$ cat src/rtl/rf_pkg.sv
// Shared definitions for the rf register file: default width, register index
// enumeration and reset fill value.
package rf_pkg;

  localparam int unsigned RF_WIDTH = 8;
  localparam int unsigned RF_NREGS = 5;

  typedef enum logic [2:0] {
    REG_A = 3'd0,
    REG_B = 3'd1,
    REG_C = 3'd2,
    REG_D = 3'd3,
    REG_F = 3'd4
  } reg_idx_e;

  localparam logic RF_RST_BIT = 1'b0;

endpackage

$ cat src/rtl/rf_reg.sv
// Single WIDTH-bit register with load enable and asynchronous active-low clear.
module rf_reg
  import rf_pkg::*;
#(
  parameter int unsigned WIDTH = RF_WIDTH
) (
  input  logic             clk,
  input  logic             rst,
  input  logic             ld,
  input  logic [WIDTH-1:0] d,
  output logic [WIDTH-1:0] q
);

  logic [WIDTH-1:0] q_q;
  logic [WIDTH-1:0] q_d;

  always_comb begin
    q_d = q_q;
    if (ld) q_d = d;
  end

  always_ff @(posedge clk or negedge rst) begin
    if (!rst) q_q <= {WIDTH{RF_RST_BIT}};
    else      q_q <= q_d;
  end

  assign q = q_q;

endmodule

$ cat src/rtl/rf.sv
// Five-register file (A, B, C, D, F) with a priority-muxed shared read bus.
// Optional RF_CONFLICT_DET_EN adds a 'conflict' output for multiple read enables.
module rf
  import rf_pkg::*;
#(
  parameter int unsigned WIDTH = RF_WIDTH
) (
  input  logic             clk,
  input  logic             rst,
  input  logic [WIDTH-1:0] d,
  input  logic             ai,
  input  logic             bi,
  input  logic             ci,
  input  logic             di,
  input  logic             fi,
  input  logic             ao,
  input  logic             bo,
  input  logic             co,
  // 'do' is a reserved word in SystemVerilog, so the D output enable is do_
  input  logic             do_,
  input  logic             fo,
  output logic [WIDTH-1:0] p,
  output logic [WIDTH-1:0] fq,
  output logic [WIDTH-1:0] fod
`ifdef RF_CONFLICT_DET_EN
  ,
  output logic             conflict
`endif
);

  logic [RF_NREGS-1:0] ld;
  logic [RF_NREGS-1:0] oe;
  logic [WIDTH-1:0]    regs [RF_NREGS];
  reg_idx_e            sel;
  logic                hit;

  // Bit positions follow reg_idx_e, so bit 0 is A and the highest priority
  assign ld = {fi, di, ci, bi, ai};
  assign oe = {fo, do_, co, bo, ao};

  for (genvar i = 0; i < RF_NREGS; i++) begin : g_reg
    rf_reg #(
      .WIDTH (WIDTH)
    ) u_reg (
      .clk (clk),
      .rst (rst),
      .ld  (ld[i]),
      .d   (d),
      .q   (regs[i])
    );
  end

  always_comb begin
    sel = REG_A;
    hit = 1'b0;
    for (int unsigned i = 0; i < RF_NREGS; i++) begin
      if (!hit && oe[i]) begin
        hit = 1'b1;
        sel = reg_idx_e'(i[2:0]);
      end
    end
    p = hit ? regs[sel] : '0;
  end

  assign fq  = regs[REG_F];
  assign fod = fo ? regs[REG_F] : '0;

`ifdef RF_CONFLICT_DET_EN
  assign conflict = ($countones(oe) > 1);
`endif

endmodule

$ cat config.mk
export PLATFORM = asap7
export DESIGN_NAME = rf
export DESIGN_NICKNAME = d
export VERILOG_FILES = /design/src/rtl/rf_pkg.sv /design/src/rtl/rf_reg.sv /design/src/rtl/rf.sv
export SDC_FILE = /design/constraint.sdc
export NUM_CORES = 1
export LEC_CHECK = 0
export BUFFER_PORTS_ARGS = -buffer_cell BUFx3_ASAP7_75t_R
export CORE_MARGIN = 0.75
export CORE_UTILIZATION = 40
export CORNER = BC
export CTS_CLUSTER_SIZE = 25
export DETAILED_ROUTE_END_ITERATION = 7
export HOLD_SLACK_MARGIN = 8.0
export PLACE_DENSITY = 0.58
export SLEW_MARGIN = 10
export SYNTH_ARGS = -nofsm -noshare
export SYNTH_HDL_FRONTEND = slang
export SYNTH_SLANG_ARGS = --single-unit
$ cat constraint.sdc
# times in ps, capacitances in fF
create_clock -name clk -period 305 [get_ports clk]
set_clock_uncertainty 20 [all_clocks]
set_input_delay 61 -clock clk [delete_from_list [all_inputs] [get_ports clk]]
set_output_delay 61 -clock clk [all_outputs]
set_load 2 [all_outputs]
Yosys cells after proc, flatten, opt, wreduce, memory -nomap -nowiden --
Cells that the tools add are included.
Storage, ports and cells: memory bits (read-only) 0, latch bits 0, output and inout port bits 24, memory bits (writable) 0, logic and storage cells 29, input bits 20, register bits 40, memories 0
Cells by class: divide/modulo/power cells 0, bitwise gates (word level) 1, add/sub/neg operators 0, multiply operators 0, shift operators 0, order comparisons 1, equality and inequality tests 0, reduce and logical (&&, ||, !) cells 8, multiplexer cells 14
Operators by type and width (count):
- $mux 8 | 4
- $bmux 8 s3 | 1
- $mux 3 | 3
- $mux 1 | 6
- $ge 4x4->1 const B | 1
- $logic_and 1x1->1 | 4
- $logic_not 1->1 | 4
- $not 3->4 | 1

Depth between registers and ports, before layout --
Gate-level depths: netlist (run 1).
word-level depth 18, depth in mapped cells 5, depth with buffers taken out 4

By module --
A second synthesis (run 1) with hierarchy kept.
Unflattened totals: cells, all modules 239, area, all modules 33.038 sq um
Modules (own cells, without submodules):
- rf_reg | times used 5, seq. area each 3.033 sq um, area an instance 5.278 sq um, cells an instance 35
- rf | times used 1, seq. area each 0.000 sq um, area an instance 6.648 sq um, cells an instance 64

Worst setup path before layout (run 1) --
No wires, ideal clock.
path type input to output, start in ao, end out p[0], cell stages on the path 5, path slack 78.4 ps, data required time 224.0 ps, data arrival time 145.6 ps, path through BUFx6f INVx2 AND4x2 OA21x2 AOI21x1
Between the ends: word-level cells in the longest chain between the ends 18, elaborated cells on any way between the ends 22
RTL lines:
- from (decl) | RTL line rf.sv:16 | input logic ao,
- $mux 1 * | RTL line rf.sv:57 | if (!hit && oe[i]) begin
- $logic_not 1->1 | RTL line rf.sv:57
- $logic_and 1x1->1 | RTL line rf.sv:57
- $mux 1 | RTL line rf.sv:57
- $logic_not 1->1 | RTL line rf.sv:57
- $logic_and 1x1->1 | RTL line rf.sv:57
- $mux 1 | RTL line rf.sv:57
- $logic_not 1->1 | RTL line rf.sv:57
- $logic_and 1x1->1 | RTL line rf.sv:57
- $mux 1 | RTL line rf.sv:57
- $logic_not 1->1 | RTL line rf.sv:57
- $logic_and 1x1->1 | RTL line rf.sv:57
- $mux 3 | RTL line rf.sv:57
- $not 3->4 (not written as such) | RTL line rf.sv:62 | p = hit ? regs[sel] : '0;
- $bmux 8 s3 | RTL line rf.sv:62
- $mux 8 (not written as such) (2 in series) | RTL line rf.sv:62
- $mux 8 * | RTL line rf.sv:62
- to (decl) | RTL line rf.sv:22 | output logic [WIDTH-1:0] p,
Mark *: on every way between the ends. The rest lies on a longest branch, timed or not. The select of a mux whose other input is x is not followed.

Final worst setup path (run 1) --
start in co, end out p[3]
Between the ends: word-level cells in the longest chain between the ends 13, elaborated cells on any way between the ends 16
RTL lines:
- from (decl) | RTL line rf.sv:18 | input logic co,
- $logic_and 1x1->1 * | RTL line rf.sv:57
- $mux 1 | RTL line rf.sv:57
- $logic_not 1->1 | RTL line rf.sv:57
- $logic_and 1x1->1 | RTL line rf.sv:57
- $mux 1 | RTL line rf.sv:57
- $logic_not 1->1 | RTL line rf.sv:57
- $logic_and 1x1->1 | RTL line rf.sv:57
- $mux 3 | RTL line rf.sv:57
- $not 3->4 (not written as such) | RTL line rf.sv:62
- $bmux 8 s3 | RTL line rf.sv:62
- $mux 8 (not written as such) (2 in series) | RTL line rf.sv:62
- $mux 8 * | RTL line rf.sv:62
Marks and branches as above.

==> flow_metrics.py, run 1 <==
metrics = {
    "synthesis": {
        "ys.flop_type": "DFFASRHQNx1",
        "synth_top_area_cell": "DFFASRHQNx1",
        "postSynthCellCount": 214,
        "synth-seq-cells": 40,
        "synth_area_per_cell_um2": 0.143,
        "synth_common_cells": "AO21x1 (54), NOR2x1 (41), DFFASRHQNx1 (40)",
        "async_flop_share": 1.00,
        "synthTopCellsByArea": "DFFASRHQNx1 (50%), AO21x1 (15%), NOR2x1 (12%)",
        "syn_area_um2": 30.5,
        "yosysTopAreaCellShare": 0.497,
        "seq_area_frac_synth": 0.497,
        "synthDistinctLibCells": 23,
        "yosysWarnings": 1,
        "yosysMostFrequentCell": "AO21x1",
    },
    "floorplanning": {
        "die_area_um2": 105,
        "placementRows": 32,
        "die_h_um": 10.2,
        "initial_utilization": 0.406,
        "core_um2": 75.1,
        "pin_count": 44,
        "die_w_um": 10.2,
    },
    "run": {
        "cap_violations": 0,
    },
    "sta": {
        "max_freq_mhz": 3760,
        "hold_viol_final": 0,
        "maxSlewHeadroom": 0.638,
        "fin_hold_ws_ps": 4.40,
        "rsz0062_at_grt": "no",
        "finalCritPeriodShare": 0.871,
        "worst_pin_slew_ps": 116,
        "maxSlewViolCount": 0,
        "finalSetupViolCount": 0,
        "fin_crit_ps": 266,
        "tns_ps": 0,
    },
    "power": {
        "cellLeakagePower_nw": 16.7,
        "pwr_density_cell_nw_per_um2": 11000,
        "ir_drop_mv": 2.50,
    },
    "global_routing": {
        "grt_overflow": 0,
        "grt_pass1_vias": 2007,
        "grt_max_degree": 41,
        "grt_pass1_wl_um": 999,
        "grt_use_total": 0.0790,
    },
    "cells_and_area": {
        "drive_gt1_frac": 0.291,
        "largest_reg_flops": 40,
        "layout.nets": 309,
        "syn_to_final_growth_pct": 22.2,
        "antenna_cells": 0,
    },
    "worst_setup_path": {
        "crit_required_ps": 224,
        "crit_slowest_cell": "OR3x2",
        "cp_common_cell": "BUFx3",
        "critPathKind": "input pin to output port",
        "end_kind": "output port",
        "worstRegToRegCells": 2,
        "cp-endpoint": "p[3]",
        "arrival_ps": 185,
        "path_depth": 6,
        "path_max_fanout": 11,
        "start_kind": "input pin",
        "cp.buffers_inverters": 2,
        "cp_cell_sequence": "BUFx3, OR3x2, OA211x2, AO21x1, AOI21x1, BUFx3",
        "worstSetupStartpoint": "co",
        "reg2reg_to": "g_reg[4].u_reg.q[0]",
        "r2r_slack_ps": 200,
        "critical_path.top_delay_family": "compound AO/OA/AOI/OAI gates",
        "slowest_delay_ps": 32,
        "timing.rr.start": "g_reg[4].u_reg.q[0]",
    },
    "drt": {
        "wl_m4_um": 35,
        "ant_nets": 0,
        "drc": 0,
        "drt_iter0_drc": 39,
        "wl_um": 632,
        "wl_per_cell_um": 1.79,
        "wl_m3_um": 300,
        "m2_length_um": 273,
        "num_vias": 2150,
        "drt_first_pass_iters": 2,
        "via_per_inst": 6.09,
    },
    "cts": {
        "clk_pin_slew_ps": 24,
        "clock_latency_ps": 38,
        "postCtsHoldBufs": 0,
        "h-tree-depth": 2,
        "numClockSinks": 40,
        "ctsResizeCount": 0,
        "clockBufferDepth": 2,
        "cts_buffers": 5,
        "cts_tree": "done",
        "cts_setup_buffers": 0,
        "cts-root-buf": "BUFx2",
    },
    "place": {
        "io_buffers": 43,
        "dp_hpwl_um": 458,
        "gp_congestion": 0.532,
    },
    "outcome": {
        "run_status": "complete, no violations",
    },
    "min_path": {
        "hp-class": "input pin to asynchronous set/reset pin",
    },
}
-- cell families after synthesis --
| kind of cell | share of synthesized area |
|---|---|
| other cells | 0.00143 |
| simple gates | 0.198 |
| compound gates | 0.243 |
| flops | 0.497 |
| buf+inv | 0.0607 |
-- worst min path at each step --
stage	start	end	slack, ps	cells after the start
4_1_cts	rst	g_reg[3].u_reg.q[2]	13	1
3_5_place_dp	g_reg[1].u_reg.q[6]	g_reg[1].u_reg.q[6]	32	2
6_report	rst	g_reg[2].u_reg.q[4]	4	1
5_1_grt	rst	g_reg[2].u_reg.q[3]	11	1
2_1_floorplan	rst	g_reg[0].u_reg.q[0]	24	0
3_3_place_gp	g_reg[1].u_reg.q[4]	g_reg[1].u_reg.q[4]	32	2
-- per-stage QoR --
stage | total power [W] | instances | setup WS [ps] | utilization | area (um2)
after floorplan | 0.000270 | 253 | 78.4 | - | 32.2
after global placement | 0.000304 | 346 | 39.9 | 0.487 | 36.6
after detailed placement | 0.000304 | 346 | 40.7 | 0.487 | 36.6
after CTS | 0.000413 | 353 | 40.3 | 0.496 | 37.3
after global routing | 0.000426 | 353 | 36.2 | 0.496 | 37.3
final | 0.000411 | 353 | 39.4 | 0.496 | 37.3
-- layer usage --
metal  GRT usage  part of all wire  vias to the layer above
M5        0.0217             0.033                        0
M2         0.188              0.43                     1226
M1             -                 -                      821
M6             0                 0                        0
M3         0.155              0.47                       78
M4        0.0213             0.055                       25
M7             0                 0                        -
-- where the power goes --
group	internal (W)	total [W]	switching [W]
Combinational	0.0000548	0.000110	0.0000554
Clock	0.0000485	0.000112	0.0000632
Sequential	0.000175	0.000189	0.0000148
-- area by class of cell --
| type | instances | area (um2) |
|---|---|---|
| Fill cell | 434 | 37.8 |
| Timing Repair Buffer | 43 | 3.76 |
| Clock buffer | 7 | 0.671 |
| Inverter | 13 | 0.612 |
| Sequential cell | 40 | 15.2 |
| Tie cell | 40 | 1.75 |
| Multi-Input combinational cell | 146 | 13.5 |
| Tap cell | 64 | 1.87 |
-- cells in the final DEF (no fill, tap or decap) --
master,instances
AND2x2,8
AND3x1,1
AND4x2,1
AO21x1,54
AO32x1,1
AOI21x1,7
BUFx12,1
BUFx2,6
BUFx3,43
DFFASRHQNx1,40
INVx1,11
INVx2,1
INVx3,1
NAND2x1,1
NOR2x1,41
OA211x2,6
OA21x2,8
OAI21x1,2
OR2x2,7
OR3x1,6
OR3x2,1
OR3x4,1
OR4x1,1
TIEHIx1,40
Power figures use the tool's default switching activity.
==> run 2, diff against run 1 <==
ABC_AREA = 1   (was default)
==> flow_metrics.py, run 2 <==
metrics = {
    "outcome": {
        "run_status": "complete, no violations",
    },
    "synthesis": {
        "synth_compound_area_frac": 0.252,
        "yosys.area_share.adder": 0,
        "synthSimpleGateAreaFrac": 0.215,
        "synth_common_cells": "NOR2x1 (56), AO21x1 (40), DFFASRHQNx1 (40)",
        "synthXorXnorAreaFrac": 0,
        "yosysTopAreaCellShare": 0.452,
        "synth_area_per_cell_um2": 0.137,
        "seq_area_frac_synth": 0.452,
        "synthTopCellsByArea": "DFFASRHQNx1 (45%), NOR2x1 (15%), AO21x1 (10%)",
        "postSynthCellCount": 244,
        "ys.flop_type": "DFFASRHQNx1",
        "async_flop_share": 1.00,
        "syn_area_um2": 33.5,
        "synth_comb_area_leader": "compound AO/OA/AOI/OAI gates",
        "yosysMostFrequentCell": "NOR2x1",
        "synthDistinctLibCells": 17,
        "synth-seq-cells": 40,
        "yosysWarnings": 1,
        "synth_top_area_cell": "DFFASRHQNx1",
    },
    "drt": {
        "m2_length_um": 252,
        "wl_m3_um": 331,
        "wl_per_cell_um": 1.64,
        "drt_first_pass_iters": 2,
        "wl_m4_um": 33,
        "drt_iter0_drc": 23,
        "wl_um": 646,
        "via_per_inst": 5.75,
        "ant_nets": 0,
        "num_vias": 2259,
        "drc": 0,
    },
    "cts": {
        "clock_latency_ps": 40,
        "clockBufferDepth": 2,
        "numClockSinks": 40,
        "ctsResizeCount": 0,
        "cts_setup_buffers": 0,
        "postCtsHoldBufs": 0,
        "cts_tree": "done",
        "cts-root-buf": "BUFx2",
        "clk_pin_slew_ps": 29,
        "cts_buffers": 5,
        "h-tree-depth": 2,
    },
    "global_routing": {
        "grt_pass1_vias": 2131,
        "grt_use_total": 0.0746,
        "grt_max_degree": 41,
        "grt_overflow": 0,
        "grt_pass1_wl_mm": 1.05,
    },
    "cells_and_area": {
        "syn_to_final_growth_pct": 21.9,
        "fin_cells": 393,
        "fin_util": 0.502,
        "largest_reg_flops": 40,
        "antenna_cells": 0,
        "drive_gt1_frac": 0.190,
        "layout_commonest_cell": "NOR2x1",
        "final_cell_mix": "NOR2x1 (56), BUFx3 (49), AO21x1 (40), DFFASRHQNx1 (40), TIEHIx1 (40)",
        "layout.nets": 347,
        "fin_area_um2": 40.9,
    },
    "power": {
        "pwr_density_cell_nw_per_um2": 10100,
        "clkPwrFrac": 0.226,
        "p_int_w": 0.000256,
        "pwr-share-seq": 0.463,
        "switchingPower_w": 0.000156,
        "pwr-share-comb": 0.311,
        "ir_drop_mv": 2.20,
        "switching_share": 0.379,
        "cellLeakagePower_nw": 17.3,
    },
    "sta": {
        "maxSlewHeadroom": 0.674,
        "rsz0062_at_grt": "no",
        "tns_ps": 0,
        "fin_hold_ws_ps": 12.8,
        "fin_crit_ps": 279,
        "maxSlewViolCount": 0,
        "worst_pin_slew_ps": 104,
        "finalSetupViolCount": 0,
        "finalCritPeriodShare": 0.916,
        "max_freq_mhz": 3580,
        "hold_viol_final": 0,
    },
    "place": {
        "place_inst": 385,
        "gp_congestion": 0.537,
        "dp_hpwl_um": 498,
        "placed_area_um2": 40.3,
        "io_buffers": 43,
    },
    "worst_setup_path": {
        "cp_common_cell": "BUFx3",
        "r2r_slack_ps": 198,
        "reg2reg_to": "g_reg[4].u_reg.q[7]",
        "cp_cell_sequence": "BUFx3, BUFx3, INVx2, NAND2x2, AOI211x1, OAI21x1, BUFx3",
        "path_max_fanout": 8,
        "slowest_delay_ps": 27,
        "crit_slowest_cell": "NAND2x2",
        "worstRegToRegCells": 2,
        "timing.rr.start": "g_reg[4].u_reg.q[7]",
        "arrival_ps": 198,
        "start_kind": "input pin",
        "critPathKind": "input pin to output port",
        "crit_required_ps": 224,
        "end_kind": "output port",
    },
    "min_path": {
        "worstHoldPathCells": 2,
        "whs_endpoint": "g_reg[4].u_reg.q[7]",
        "hp-class": "input pin to register",
        "hp-start": "d[7]",
    },
    "floorplanning": {
        "die_w_um": 10.7,
        "core_um2": 81.3,
        "die_h_um": 10.7,
        "placementRows": 33,
        "die_area_um2": 114,
        "pin_count": 44,
        "initial_utilization": 0.412,
    },
    "run": {
        "cap_violations": 0,
    },
}
-- run 2: how the worst max path moves through the flow --
stage,startpoint,end,slack [ps],cells after the start
CTS,ao,p[6],26,7
finish,ao,p[6],26,7
detailed placement,ao,p[6],26,7
floorplan,ao,p[6],51,7
global route,ao,p[6],18,7
global placement,ao,p[6],25,7
-- run 2: cell type report --
type | instances | area (um2)
Multi-Input combinational cell | 158 | 15.7
Clock buffer | 5 | 0.365
Clock inverter | 2 | 0.146
Inverter | 32 | 1.47
Fill cell | 464 | 40.5
Sequential cell | 40 | 15.2
Timing Repair Buffer | 50 | 4.36
Tap cell | 66 | 1.92
Tie cell | 40 | 1.75
-- run 2: per-layer routing --
layer / global-route usage / up-vias / part of all wire
M7: 0 / - / 0
M6: 0 / 0 / 0
M5: 0.0248 / 0 / 0.045
M4: 0.0195 / 32 / 0.051
M3: 0.154 / 95 / 0.51
M2: 0.165 / 1231 / 0.39
M1: - / 901 / -
-- run 2: metrics by stage --
stage | total power, W | setup WS [ps]
5_1_grt | 0.000428 | 17.6
4_1_cts | 0.000415 | 25.8
6_report | 0.000413 | 25.6
3_3_place_gp | 0.000325 | 25.2
2_1_floorplan | 0.000284 | 51.5
3_5_place_dp | 0.000325 | 26.4
-- run 2: cell families (layout without fill, tap and decap cells) --
kind of cell           count (synthesis)  count (layout)
AO/OA/AOI/OAI                         82              82
buffers and inverters                 45              89
flip-flops                            40              40
other                                  1              40
AND/OR/NAND/NOR                       76              76
-- run 2: power by group through the flow --
stage,Clock [W],Combinational (W),Sequential (W)
after CTS,0.0000947,0.000129,0.000191
after global routing,0.000100,0.000135,0.000193
after global placement,0,0.000129,0.000196
final,0.0000930,0.000128,0.000191
after floorplan,0,0.0000902,0.000194
after detailed placement,0,0.000129,0.000196
-- run 2: critical path, delay by kind of cell --
| kind | cells | cell delay (ps) |
|---|---|---|
| and+or+nand+nor | 1 | 27 |
| buffers and inverters | 4 | 70 |
| AOI/OAI and AO/OA | 2 | 36 |
==> run 3, diff against run 2 <==
CORE_ASPECT_RATIO = 1.2   (was default)
==> flow_metrics.py, run 3 (synthesis gave the netlist of run 2 again) <==
metrics = {
    "cts": {
        "cts_buffers": 5,
        "h-tree-depth": 2,
        "cts-root-buf": "BUFx2",
        "numClockSinks": 40,
        "clock_latency_ps": 39,
        "clk_pin_slew_ps": 28,
        "cts_setup_buffers": 0,
        "clockBufferDepth": 2,
        "cts_tree": "done",
    },
    "drt": {
        "drt_iter0_drc": 42,
        "drc": 0,
        "via_per_inst": 5.65,
        "wl_per_cell_um": 1.65,
        "num_vias": 2261,
        "ant_nets": 0,
        "wl_um": 658,
        "drt_first_pass_iters": 2,
    },
    "floorplanning": {
        "die_w_um": 9.86,
        "die_h_um": 11.5,
        "pin_count": 44,
        "core_um2": 80.8,
        "initial_utilization": 0.415,
        "placementRows": 36,
        "die_area_um2": 114,
    },
    "cells_and_area": {
        "syn_to_final_growth_pct": 23.9,
        "layout_commonest_cell": "NOR2x1",
        "final_cell_mix": "NOR2x1 (56), BUFx3 (49), AO21x1 (40), DFFASRHQNx1 (40), TIEHIx1 (40)",
        "drive_gt1_frac": 0.192,
        "layout.nets": 347,
        "fillCellCount": 477,
        "largest_reg_flops": 40,
        "antenna_cells": 0,
        "fin_cells": 400,
    },
    "place": {
        "place_inst": 391,
        "io_buffers": 43,
        "dp_hpwl_um": 506,
        "gp_congestion": 0.540,
    },
    "worst_setup_path": {
        "crit_slowest_cell": "OR4x1",
        "end_kind": "output port",
        "arrival_ps": 197,
        "start_kind": "input pin",
        "slowest_delay_ps": 46,
        "crit_required_ps": 224,
        "path_max_fanout": 6,
        "cp_cell_sequence": "BUFx3, OR4x1, INVx1, AOI21x1, AOI21x1, BUFx3",
        "critPathKind": "input pin to output port",
    },
    "power": {
        "pwr_density_cell_nw_per_um2": 11200,
        "cellLeakagePower_nw": 17.8,
        "p_total_w": 0.000466,
        "ir_drop_mv": 2.72,
    },
    "global_routing": {
        "grt_overflow": 0,
        "grt_use_total": 0.0757,
        "grt_pass1_wl_mm": 1.11,
        "grt_pass1_vias": 2340,
        "grt_max_degree": 41,
    },
    "sta": {
        "rsz0062_at_grt": "no",
        "fin_crit_ps": 278,
        "maxSlewViolCount": 0,
        "hold_viol_final": 0,
        "finalSetupViolCount": 0,
        "tns_ps": 0,
        "worst_pin_slew_ps": 106,
        "max_freq_mhz": 3590,
        "finalCritPeriodShare": 0.913,
        "maxSlewHeadroom": 0.668,
    },
    "min_path": {
        "hp-class": "input pin to register",
    },
    "run": {
        "cap_violations": 0,
    },
    "outcome": {
        "run_status": "complete, no violations",
    },
}
==> run 3: stage by stage <==
step | cell area, um2 | hold slack, ps | worst slack (ps) | utilization
floorplan | 35.2 | 24.1 | 51.5 | -
global route | 41.5 | 11.7 | 20.8 | 0.514
CTS | 41.5 | 10.6 | 26.1 | 0.513
global placement | 40.4 | 33.0 | 27.1 | 0.500
detailed placement | 40.4 | 32.7 | 26.2 | 0.500
finish | 41.5 | 13.0 | 26.7 | 0.514
==> run 3: final timing paths <==
check	slack, ps	endpoint	cells after the start	startpoint
min reg2reg	33	g_reg[1].u_reg.q[3]	2	g_reg[1].u_reg.q[3]
max	27	p[1]	6	ao
max in group asynchronous	217	g_reg[4].u_reg.q[7]	2	rst
min	13	g_reg[4].u_reg.q[7]	2	d[7]
max reg2reg	198	g_reg[4].u_reg.q[1]	2	g_reg[4].u_reg.q[1]
min in group asynchronous	15	g_reg[1].u_reg.q[6]	2	rst
==> run 3: per-layer routing <==
| metal | vias up | routed length (um) | track usage |
|---|---|---|---|
| M1 | 902 | - | - |
| M2 | 1265 | 265 | 0.164 |
| M3 | 70 | 340 | 0.163 |
| M4 | 24 | 31 | 0.0192 |
| M5 | 0 | 21 | 0.0194 |
| M6 | 0 | 0 | 0 |
| M7 | - | 0 | 0 |
==> run 3: final cells by class <==
type	count	area, um2	area share
multi-input combinational	158	15.7	0.377
inverter	32	1.47	0.0355
tap	72	2.10	0.0506
timing repair buffer	50	4.36	0.105
sequential	40	15.2	0.365
clock buffer	8	1.01	0.0242
tie	40	1.75	0.0421
==> run 3: worst max-delay path: cells and delay by family <==
| family | cells | cell delay, ps |
|---|---|---|
| simple gates | 1 | 46 |
| buf+inv | 3 | 64 |
| compound gates | 2 | 23 |
==> run 3: repair_timing <==
action	CTS	global route
resized for setup	0	0
hold buffers	0	1
endpoints found under the hold margin	0	5
setup endpoints to repair	0	0
==> run 3: power breakdown <==
part | switching [W] | internal, W | leakage, nW
clock network | 0.0000649 | 0.0000812 | 0.826
registers | 0.0000166 | 0.000175 | 4.64
logic | 0.0000733 | 0.0000556 | 12.3
total | 0.000155 | 0.000311 | 17.8
